File: config.mk
export PLATFORM = asap7
export DESIGN_NAME = ifetch_flat
export DESIGN_NICKNAME = d
export VERILOG_FILES = /design/src/rtl/ifetch_pkg.sv /design/src/rtl/ifetch_if.sv /design/src/rtl/ifetch_fetch_fifo.sv /design/src/rtl/ifetch.sv /design/src/flat_wrapper.sv
export SDC_FILE = /design/constraint.sdc
export NUM_CORES = 1
export LEC_CHECK = 0
export BUFFER_PORTS_ARGS = -buffer_cell BUFx2_ASAP7_75t_R
export CORE_UTILIZATION = 32
export CORNER = TC
export CTS_CLUSTER_SIZE = 20
export DETAILED_ROUTE_END_ITERATION = 7
export GPL_ROUTABILITY_DRIVEN = 0
export SLEW_MARGIN = 15
export SYNTH_ARGS = -nofsm -noshare
export SYNTH_HDL_FRONTEND = slang
export SYNTH_HIERARCHICAL = 1
export SYNTH_MINIMUM_KEEP_SIZE = 0
export SYNTH_SLANG_ARGS = --single-unit
File: constraint.sdc
# times in ps, capacitances in fF
create_clock -name clk -period 592 [get_ports clk]
set_input_delay 88.8 -clock clk [delete_from_list [all_inputs] [get_ports clk]]
set_output_delay 88.8 -clock clk [all_outputs]
set_load 0.5 [all_outputs]
File: src/rtl/ifetch_pkg.sv
// rtl/ifetch_pkg.sv - shared widths and reset values for the fetch stage
package ifetch_pkg;

  // Word-address width, matching the imem address port.
  localparam int DEF_ADDR_W = 16;

  // Instruction width.
  localparam int DEF_DATA_W = 32;

  // Fetch-queue entries; power of two, at least 2.
  localparam int DEF_FQ_DEPTH = 2;

  // PC loaded on reset.
  localparam logic [DEF_ADDR_W-1:0] DEF_RESET_PC = 16'h0000;

  // Occupancy counter width for a queue of the given depth.
  function automatic int count_width(input int depth);
    return $clog2(depth) + 1;
  endfunction

endpackage

File: src/rtl/ifetch_if.sv
// rtl/ifetch_if.sv - fetch-to-decode valid/ready handshake
interface ifetch_if
  import ifetch_pkg::*;
#(
  parameter int ADDR_W = DEF_ADDR_W,
  parameter int DATA_W = DEF_DATA_W
);

  logic              id_valid;
  logic              id_ready;
  logic [DATA_W-1:0] id_instr;
  logic [ADDR_W-1:0] id_pc;

  // Fetch side: presents the queue head.
  modport master (
    output id_valid,
    output id_instr,
    output id_pc,
    input  id_ready
  );

  // Decode side: consumes the queue head.
  modport slave (
    input  id_valid,
    input  id_instr,
    input  id_pc,
    output id_ready
  );

endinterface

File: src/rtl/ifetch_fetch_fifo.sv
// rtl/ifetch_fetch_fifo.sv - synchronous fetch queue with flush and unregistered head
module fetch_fifo #(
  parameter int WIDTH = 48,
  parameter int DEPTH = 2
) (
  input  logic                       clk,
  input  logic                       rst,
  input  logic                       flush,
  input  logic                       push,
  input  logic                       pop,
  input  logic [WIDTH-1:0]           wdata,
  output logic [WIDTH-1:0]           head,
  output logic [$clog2(DEPTH):0]     count,
  output logic                       full,
  output logic                       empty
);

  localparam int PTR_W = $clog2(DEPTH);
  localparam int CNT_W = PTR_W + 1;

  logic [WIDTH-1:0] mem [DEPTH];
  logic [PTR_W-1:0] wptr;
  logic [PTR_W-1:0] rptr;
  logic             do_push;
  logic             do_pop;

  assign full    = (count == CNT_W'(DEPTH));
  assign empty   = (count == '0);
  assign do_push = push && !full;
  assign do_pop  = pop && !empty;

  // Head is read straight from storage; an empty queue reads as zero.
  assign head = empty ? '0 : mem[rptr];

  // Pointers and occupancy; reset and flush both empty the queue.
  always_ff @(posedge clk) begin
    if (rst || flush) begin
      wptr  <= '0;
      rptr  <= '0;
      count <= '0;
    end else begin
      if (do_push) wptr <= wptr + PTR_W'(1);
      if (do_pop)  rptr <= rptr + PTR_W'(1);
      if (do_push && !do_pop)
        count <= count + CNT_W'(1);
      else if (do_pop && !do_push)
        count <= count - CNT_W'(1);
    end
  end

  // Entry storage; contents need no reset because count gates visibility.
  always_ff @(posedge clk) begin
    if (do_push && !rst && !flush)
      mem[wptr] <= wdata;
  end

endmodule

File: src/rtl/ifetch.sv
// rtl/ifetch.sv - instruction fetch stage: PC, imem address, fetch queue, redirect
module ifetch
  import ifetch_pkg::*;
#(
  parameter int                ADDR_W   = DEF_ADDR_W,
  parameter int                DATA_W   = DEF_DATA_W,
  parameter int                FQ_DEPTH = DEF_FQ_DEPTH,
  parameter logic [ADDR_W-1:0] RESET_PC = DEF_RESET_PC
) (
  input  logic                      clk,
  input  logic                      rst,
  output logic [ADDR_W-1:0]         imem_a,
  input  logic [DATA_W-1:0]         imem_rd,
  input  logic                      halt,
  input  logic                      redirect,
  input  logic [ADDR_W-1:0]         redirect_pc,
  ifetch_if.master                  dec,
  output logic [$clog2(FQ_DEPTH):0] fq_count
);

  localparam int ENTRY_W = DATA_W + ADDR_W;

  logic [ADDR_W-1:0]  pc_q;
  logic [ENTRY_W-1:0] head;
  logic               fq_full;
  logic               fq_empty;
  logic               enq;
  logic               deq;

  // Enqueue depends only on registered state and halt/redirect, never on
  // id_ready, so a same-cycle dequeue cannot open a slot in a full queue.
  assign enq = !halt && !redirect && !fq_full;
  assign deq = dec.id_valid && dec.id_ready;

  // imem is addressed straight from the PC register.
  assign imem_a = pc_q;

  assign dec.id_valid = !fq_empty;
  assign dec.id_instr = head[ENTRY_W-1:ADDR_W];
  assign dec.id_pc    = head[ADDR_W-1:0];

  // PC register: redirect overrides fetch advance; wraps modulo 2^ADDR_W.
  always_ff @(posedge clk) begin
    if (rst)
      pc_q <= RESET_PC;
    else if (redirect)
      pc_q <= redirect_pc;
    else if (enq)
      pc_q <= pc_q + ADDR_W'(1);
  end

  fetch_fifo #(
    .WIDTH (ENTRY_W),
    .DEPTH (FQ_DEPTH)
  ) u_fifo (
    .clk   (clk),
    .rst   (rst),
    .flush (redirect),
    .push  (enq),
    .pop   (deq),
    .wdata ({imem_rd, pc_q}),
    .head  (head),
    .count (fq_count),
    .full  (fq_full),
    .empty (fq_empty)
  );

endmodule

File: src/flat_wrapper.sv
// flat-port wrapper written by rule: the top's interface ports become plain ports
module ifetch_flat import ifetch_pkg::*;
#(
  parameter int                ADDR_W   = DEF_ADDR_W,
  parameter int                DATA_W   = DEF_DATA_W,
  parameter int                FQ_DEPTH = DEF_FQ_DEPTH,
  parameter logic [ADDR_W-1:0] RESET_PC = DEF_RESET_PC
)
  (clk, rst, imem_a, imem_rd, halt, redirect, redirect_pc, fq_count, dec_id_valid, dec_id_instr, dec_id_pc, dec_id_ready);
  ifetch_if #(.ADDR_W(ADDR_W), .DATA_W(DATA_W)) dec_i ();
  input  logic clk;
  input  logic rst;
  output logic [ADDR_W-1:0] imem_a;
  input  logic [DATA_W-1:0] imem_rd;
  input  logic halt;
  input  logic redirect;
  input  logic [ADDR_W-1:0] redirect_pc;
  output logic [$clog2(FQ_DEPTH):0] fq_count;
  output wire logic [$bits(dec_i.id_valid)-1:0] dec_id_valid;
  output wire logic [$bits(dec_i.id_instr)-1:0] dec_id_instr;
  output wire logic [$bits(dec_i.id_pc)-1:0] dec_id_pc;
  input wire logic [$bits(dec_i.id_ready)-1:0] dec_id_ready;
  assign dec_id_valid = dec_i.id_valid;
  assign dec_id_instr = dec_i.id_instr;
  assign dec_id_pc = dec_i.id_pc;
  assign dec_i.id_ready = dec_id_ready;
  ifetch #(.ADDR_W(ADDR_W), .DATA_W(DATA_W), .FQ_DEPTH(FQ_DEPTH), .RESET_PC(RESET_PC)) u_core (.clk(clk), .rst(rst), .imem_a(imem_a), .imem_rd(imem_rd), .halt(halt), .redirect(redirect), .redirect_pc(redirect_pc), .dec(dec_i), .fq_count(fq_count));
endmodule
; Word level (Yosys, flattened, before mapping)
; Memory sizes are Yosys's and may differ from the RTL's. A register that Yosys moved wholly into a read port is not among the register bits.
; Cells that the tools add are included.
[totals]
ff_bits = 20
mem_bits_rw = 96
input_bits = 53
out_inout_bits = 67
wordCells = 40
n_memories = 1
[op_classes]
n_addsub = 5
n_eq_ne = 1
mux = 9
n_reduce_logical = 20
[memory_table]
columns = memory, words, word_bits, read_ports, rd_clocked_by_memory_dff, write_ports, line
row1 = u_core.u_fifo.mem, 2, 48, 1, 1, 1, ifetch_fetch_fifo.sv:21  ; logic [WIDTH-1:0] mem [DEPTH];
[op_table]
columns = op, n
row1 = $mux 48, 1
row2 = $mux 16, 2
row3 = $add 16x1->16 const B, 1
row4 = $logic_and 1x1->1, 9
row5 = $logic_not 1->1, 7
row6 = $mux 1, 4
row7 = $mux 2, 2
row8 = $reduce_bool 2->1, 2
row9 = $add 1x1->1 const B, 2
row10 = $add 2x1->2 const B, 1
row11 = $eq 2x2->1 const B, 1
row12 = $logic_not 2->1, 1
row13 = $sub 2x1->2 const B, 1
row14 = $logic_or 1x1->1, 1

; Logic depth before layout (Yosys ltp)
; Gate-level depths: netlist of run 1.
[depth]
ltp_word = 8
depth_mapped = 11
depth_no_buf = 8

; Hierarchy
; The synthesis of run 1 kept the hierarchy.
[modules_own_cells]
columns = mod, instances, cells_per_inst, area_per_inst_um2, seq_area_each_um2
row1 = fetch_fifo, 1, 510, 67.622, 29.452
row2 = ifetch, 1, 134, 15.688, 4.666

; Worst setup path after synthesis of run 1
; No wires, ideal clock.
[synth_timing]
path_type = input-to-reg
from = input port redirect
to = memory u_core.u_fifo.mem[0][14]
setup_time_ps = 18.0
t_arrival_ps = 328.9
required_ps = 574.0
slack_ps = 245.0
path_stages = 10
n_path_buf = 5
path_cell_list = BUFx2 OR3x1 BUFx2 INVx2 OA211x2 BUFx6f AND2x4 BUFx12f BUFx12f AO21x2
[synth_between]
elab_chain_cells = 8
[synth_lines]
columns = element, line
row1 = "start, declared", flat_wrapper.sv:16  ; input logic redirect;
row2 = $logic_not 1->1, ifetch.sv:32  ; assign enq = !halt && !redirect && !fq_full;
row3 = $logic_and 1x1->1 (2 in series), ifetch.sv:32
row4 = named net u_core.enq, ifetch.sv:27  ; logic enq;
row5 = $logic_and 1x1->1, ifetch_fetch_fifo.sv:29  ; assign do_push = push && !full;
row6 = $logic_and 1x1->1 (2 in series), ifetch_fetch_fifo.sv:53  ; if (do_push && !rst && !flush)
row7 = $mux 1, ifetch_fetch_fifo.sv:53
row8 = $mux 1 (not written as such), ifetch_fetch_fifo.sv:54  ; mem[wptr] <= wdata;
row9 = "end, declared", ifetch_fetch_fifo.sv:21
; The timed path passes the listed nets, and every way through them passes these cells.

==> flow_summary.ini, run 1 <==
[cts]
cts_max_level = 4
clk_path_buf_depth = 2
clock-sinks = 117
cts_tree = built
cts_buffers = 17
cts-root-buf = BUFx4
clk_latency_ps = 83
post-cts-setup-buffers = 0
cts_resized = 0
clk_pin_slew_ps = 16
holdBufCountCts = 0

[routing]
vias = 5810
dr.pass1.iters = 4
drt-total-wl_um = 1780
routed_via_density = 6.72
drc = 0
drtAntennaViolNets = 0
wl_per_cell_um = 2.06
drt_iter0_drc = 140

[sta]
fin_tns_setup_ps = 0
fmax_mhz = 2090
finClkSkew_ps = 4.55
rsz0062_at_grt = no
worstMarginPinSlew_ps = 218
finalSetupViolCount = 0
min_period_ps = 478
finalMaxSlewViolations = 0
fin_crit_sh_pct = 80.8
hold_viol_final = 0
relSlewSlack_pct = 31.7

[cells_and_area]
nFillCells = 1285
stdcell_area_um2 = 97.0
area_growth_pct = 16.5
drive_gt1_share_pct = 42.8
diodes = 0
nNetsFinal = 787

[setup_path]
critPathMaxFanout = 57
slowest_delay_ps = 144
cp_num_buf_inv = 2
cp_cell_sequence = BUFx6f -> OA211x2 -> BUFx2
path_delay_family = flip-flops
startpoint_type = flip-flop
cp.required_ps = 503
crit_type = flip-flop to primary output
crit_slowest_cell = DFFHQNx3
crit_arrival_ps = 390
end_kind = primary output

[synth]
synth_most_common_cell = DFFHQNx1
ys.flop_type = DFFHQNx1
synth_top_area_share_pct = 41.0
avgSynthCellArea_um2 = 0.129
yosysWarnings = 34
synthesis.nets = 697
ys_seq_elements = 117
yosys-top-cells-area = DFFHQNx1 41%, NAND2x1 10%, OA211x2 8.0%
ys_async_sr_fraction_pct = 0
ys_types = 33
ys_seq_area_share_pct = 41.0
syn_inst = 644
synth_largest_area_cell = DFFHQNx1
ys_top_cells_by_count = 117 x DFFHQNx1, 99 x NAND2x1, 71 x INVx1
netlist_area_um2 = 83.3

[place]
placed_cell_area_um2 = 91.1
io_buffers = 119
dp_hpwl_um = 1160

[global_route]
grt_remaining_overflow = 0
grt_max_degree = 58
gr-usage-m3_pct = 12.6
grt.total_usage_pct = 6.70
grt_use_m2_pct = 15.5
grt_pass1_vias = 5462
global_route.usage.m4_pct = 2.44
grt_busiest_layer = M2
grt_pass1_wl_um = 2770

[power]
leakage_nw = 88.5
p_per_area_nw_per_um2 = 7720
vdd.ir_drop.worst_v = 0.00215

[die]
start_util_pct = 32.5
ioPinCount = 120
rows = 59
dieArea_um2 = 329
die_y_um = 18.1
core_um2 = 256
die_w_um = 18.1

[run]
drv_cap = 0

[run_status]
status = finished, final reports clean

[hold_path]
hold_class = primary input to flip-flop
==> placed cells by master, fill, tap and decap left out, drive strengths merged, types with 11 or more instances in the layout <==
master and count:
AOI21 49, OA21 59, AO21 58, OR3 11
NAND2 99, AND2 11, INV 84, DFFHQN 117
OA211 57, BUF 147
==> state kept, by name, summed over array words and instances, names as in the netlist, named ones only <==
name                 cells
u_core/u_fifo/mem       96
u_core/imem_a           16
u_core/u_fifo/rptr       1
u_core/u_fifo/wptr       1
u_core/u_fifo/count      2
==> power breakdown <==
group          total, W  leakage [nW]  switching [W]  internal, W
Clock          0.000301          8.77       0.000113     0.000188
Combinational  0.000118          53.3      0.0000455    0.0000726
Sequential     0.000330          26.4      0.0000324     0.000297
==> per-layer routing <==
| metal | wire length (um) | vias up |
|---|---|---|
| M3 | 822 | 260 |
| M6 | 0 | 0 |
| M5 | 67 | 0 |
| M4 | 130 | 81 |
| M7 | 0 | - |
| M1 | - | 2357 |
| M2 | 763 | 3112 |
==> metrics by stage <==
step / util [%] / setup slack (ps) / cells / hold slack (ps) / total power [W]
after floorplan: - / 245 / 644 / 64.3 / 0.000436
after global placement: 35.5 / 148 / 833 / 65.5 / 0.000455
after detailed placement: 35.5 / 146 / 833 / 65.2 / 0.000456
after CTS: 37.8 / 121 / 865 / 24.2 / 0.000754
after global routing: 37.8 / 99.1 / 865 / 21.7 / 0.000771
final: 37.8 / 114 / 865 / 27.6 / 0.000749
==> layout make-up <==
type                       instances  area [um^2]  area share (%)
tap                              118         3.44            3.55
clock buffer                      22         5.00            5.15
multi-input combinational        399         40.8            42.0
timing repair buffer             125         9.37            9.66
clock inverter                    10        0.948           0.977
inverter                          74         3.31            3.41
sequential                       117         34.2            35.2
==> final timing paths <==
check                           start                        to  cells after the start  slack (ps)
max reg2reg    u_core/u_fifo/count[1]  u_core/u_fifo/mem[1][25]                      9         149
max                         flip-flop          dec_id_instr[24]                      3         114
min                       imem_rd[15]  u_core/u_fifo/mem[0][31]                      2          28
min reg2reg  u_core/u_fifo/mem[1][28]  u_core/u_fifo/mem[1][28]                      2          66
==> kinds of logic after synthesis <==
kind of cell              Yosys count  synth area share (%)
AOI/OAI and AO/OA                 242                  31.6
xor gates and xnor gates            5                 0.998
DFF                               117                  41.0
buffers and inverters             128                  10.1
and+or+nand+nor                   152                  16.4
==> worst register-to-register path: cells and delay by family (launching register included) <==
kind            cells  stage delay [ps]
simple gates        3              136
flops               1               70
buf+inv             4              138
compound gates      2               86
No activity file was read; power rests on OpenSTA's default activity.
==> inputs of run 2 (changes only) <==
--- a/config.mk
+++ b/config.mk
@@ -5,6 +5,7 @@
 export SDC_FILE = /design/constraint.sdc
 export NUM_CORES = 1
 export LEC_CHECK = 0
+export ABC_AREA = 1
 export BUFFER_PORTS_ARGS = -buffer_cell BUFx2_ASAP7_75t_R
 export CORE_UTILIZATION = 32
 export CORNER = TC
==> constraint.sdc (replaced) <==
# times in ps, capacitances in fF
create_clock -name clk -period 470 [get_ports clk]
set_input_delay 70.5 -clock clk [delete_from_list [all_inputs] [get_ports clk]]
set_output_delay 70.5 -clock clk [all_outputs]
set_load 0.5 [all_outputs]
==> run 2 against run 1 <==
Net effect: critical endpoint is now dec_id_instr[31]; critical path depth is the same; die area increased by 10%; count of clock-buffer cells in the layout rose by 6; clock skew increased by 0.81 ps; highest routed layer unchanged; clock power increased by 34%; first-iteration DRC count is 45% lower; global-route usage about the same; sequential cell count did not move; core utilization is 0.25 points higher; register-to-register slack worse by 77 ps.
==> flow_summary.ini, run 2 <==
[power]
p_per_area_nw_per_um2 = 8470
vdd.ir_drop.worst_v = 0.00241
leakage_nw = 94.7

[place]
placed_cells = 918
io_buffers = 119
dp_hpwl_um = 1330

[setup_path]
critPathMaxFanout = 56
crit_arrival_ps = 335
end_kind = primary output
startpoint_type = flip-flop
crit_slowest_cell = DFFHQNx3
slowest_delay_ps = 100
cp.required_ps = 400
cp_cell_sequence = BUFx10 -> OA211x2 -> BUFx2
crit_type = flip-flop to primary output

[run_status]
status = finished, final reports clean

[cts]
cts_buffers = 17
clk_pin_slew_ps = 15
holdBufCountCts = 0
cts-root-buf = BUFx4
clk_path_buf_depth = 2
post-cts-setup-buffers = 0
cts_max_level = 4
cts_tree = built
clock-sinks = 117
cts_resized = 0
clk_latency_ps = 83

[sta]
fmax_mhz = 2470
min_period_ps = 405
relSlewSlack_pct = 49.0
fin_crit_sh_pct = 86.2
fin_tns_setup_ps = 0
rsz0062_at_grt = no
finClkSkew_ps = 5.36
hold_viol_final = 0
worstMarginPinSlew_ps = 163
finalSetupViolCount = 0
finalMaxSlewViolations = 0

[routing]
drt_iter0_drc = 77
vias = 6258
wl_per_cell_um = 2.02
wl_m3_um = 926
drc = 0
wl_m2_um = 796
routed_via_density = 6.59
drtAntennaViolNets = 0
m4WireLength_um = 114
dr.pass1.iters = 4
highest_layer = M5
drt-total-wl_um = 1920

[synth]
netlist_area_um2 = 93.1
synthesis.nets = 768
synthAdderAreaFrac_pct = 0
ys_top_cells_by_count = 119 x INVx1, 117 x DFFHQNx1, 107 x OAI21x1
synth-simple-area-share_pct = 20.9
synth_most_common_cell = INVx1
yosys-top-cells-area = DFFHQNx1 37%, OAI21x1 13%, AOI21x1 8.6%
synth_compound_area_share_pct = 31.2
avgSynthCellArea_um2 = 0.130
synth_top_area_share_pct = 36.6
synth-xor-area-share_pct = 0
ys.flop_type = DFFHQNx1
synth_comb_area_leader = compound AO/OA/AOI/OAI gates
synth_largest_area_cell = DFFHQNx1
ys_types = 28
yosysWarnings = 34
syn_inst = 715
ys_seq_elements = 117
ys_async_sr_fraction_pct = 0
ys_seq_area_share_pct = 36.6

[die]
start_util_pct = 32.7
core_um2 = 285
die_y_um = 19.1
ioPinCount = 120
dieArea_um2 = 363
rows = 62
die_w_um = 19.1

[global_route]
grt_pass1_wl_um = 3060
grt.total_usage_pct = 6.67
grt_pass1_vias = 6056
grt_remaining_overflow = 0
grt_max_degree = 68

[run]
drv_cap = 0

[cells_and_area]
nNetsFinal = 866
largest_register = u_core/u_fifo/mem
area_growth_pct = 16.5
final_cell_mix = 120 x BUFx2, 119 x INVx1, 116 x DFFHQNx1
nFillCells = 1447
layout_commonest_cell = BUFx2
largest_reg_flops = 96
diodes = 0
drive_gt1_share_pct = 29.4
instances_no_fill = 950

[hold_path]
hold_class = primary input to flip-flop
[run 2: stage by stage]
stage          total power [W]  hold slack, ps  utilization (%)  instance area (um^2)  setup WS [ps]
3_3_place_gp          0.000526            54.8             35.9                   102           71.6
6_report              0.000919            8.53             38.1                   108           64.6
3_5_place_dp          0.000528            55.2             35.9                   102           66.5
4_1_cts               0.000924            6.24             38.1                   108           64.2
5_1_grt               0.000944            4.24             38.1                   108           48.9
2_1_floorplan         0.000500            53.7                -                  93.1            147
[run 2: area by class of cell]
| class | count | area [um^2] | area share [%] |
|---|---|---|---|
| Multi-Input combinational cell | 420 | 48.5 | 44.7 |
| Timing Repair Buffer | 133 | 10.2 | 9.45 |
| Clock buffer | 28 | 5.92 | 5.46 |
| Inverter | 124 | 5.58 | 5.15 |
| Sequential cell | 117 | 34.1 | 31.5 |
| Tap cell | 124 | 3.62 | 3.33 |
| Clock inverter | 4 | 0.423 | 0.390 |
[run 2: worst paths after layout]
kind	end	depth (start not counted)	start	slack, ps
worst max-delay path	dec_id_instr[31]	3	flip-flop	65
worst max register to register	u_core/u_fifo/count[0]	9	u_core/u_fifo/count[0]	72
worst min register to register	u_core/u_fifo/mem[0][31]	1	u_core/u_fifo/mem[0][31]	55
worst min-delay path	u_core/u_fifo/mem[1][32]	3	imem_rd[16]	9
[run 2: critical path: cells and delay by family (launching register included)]
kind	cells	cell delay (ps)
buf+inv	2	76
compound gates	1	49
flops	1	100
[run 2: metal layers]
metal | up-vias | track usage (%)
M6 | 0 | 0
M5 | 0 | 2.45
M3 | 230 | 13.1
M7 | - | 0
M1 | 2546 | -
M4 | 81 | 2.09
M2 | 3401 | 14.9
[run 2: where the power goes]
part           leakage (nW)  switching, W  total (W)  internal, W
clock network          9.42      0.000135   0.000402     0.000266
registers              26.4     0.0000297   0.000388     0.000359
logic                  58.9     0.0000711   0.000129    0.0000583
[run 2: cells by family (layout without fill, tap and decap cells)]
family	Yosys count	after routing
AND/OR/NAND/NOR	172	172
flip-flops	117	117
AO/OA/AOI/OAI	248	248
buffers and inverters	178	289
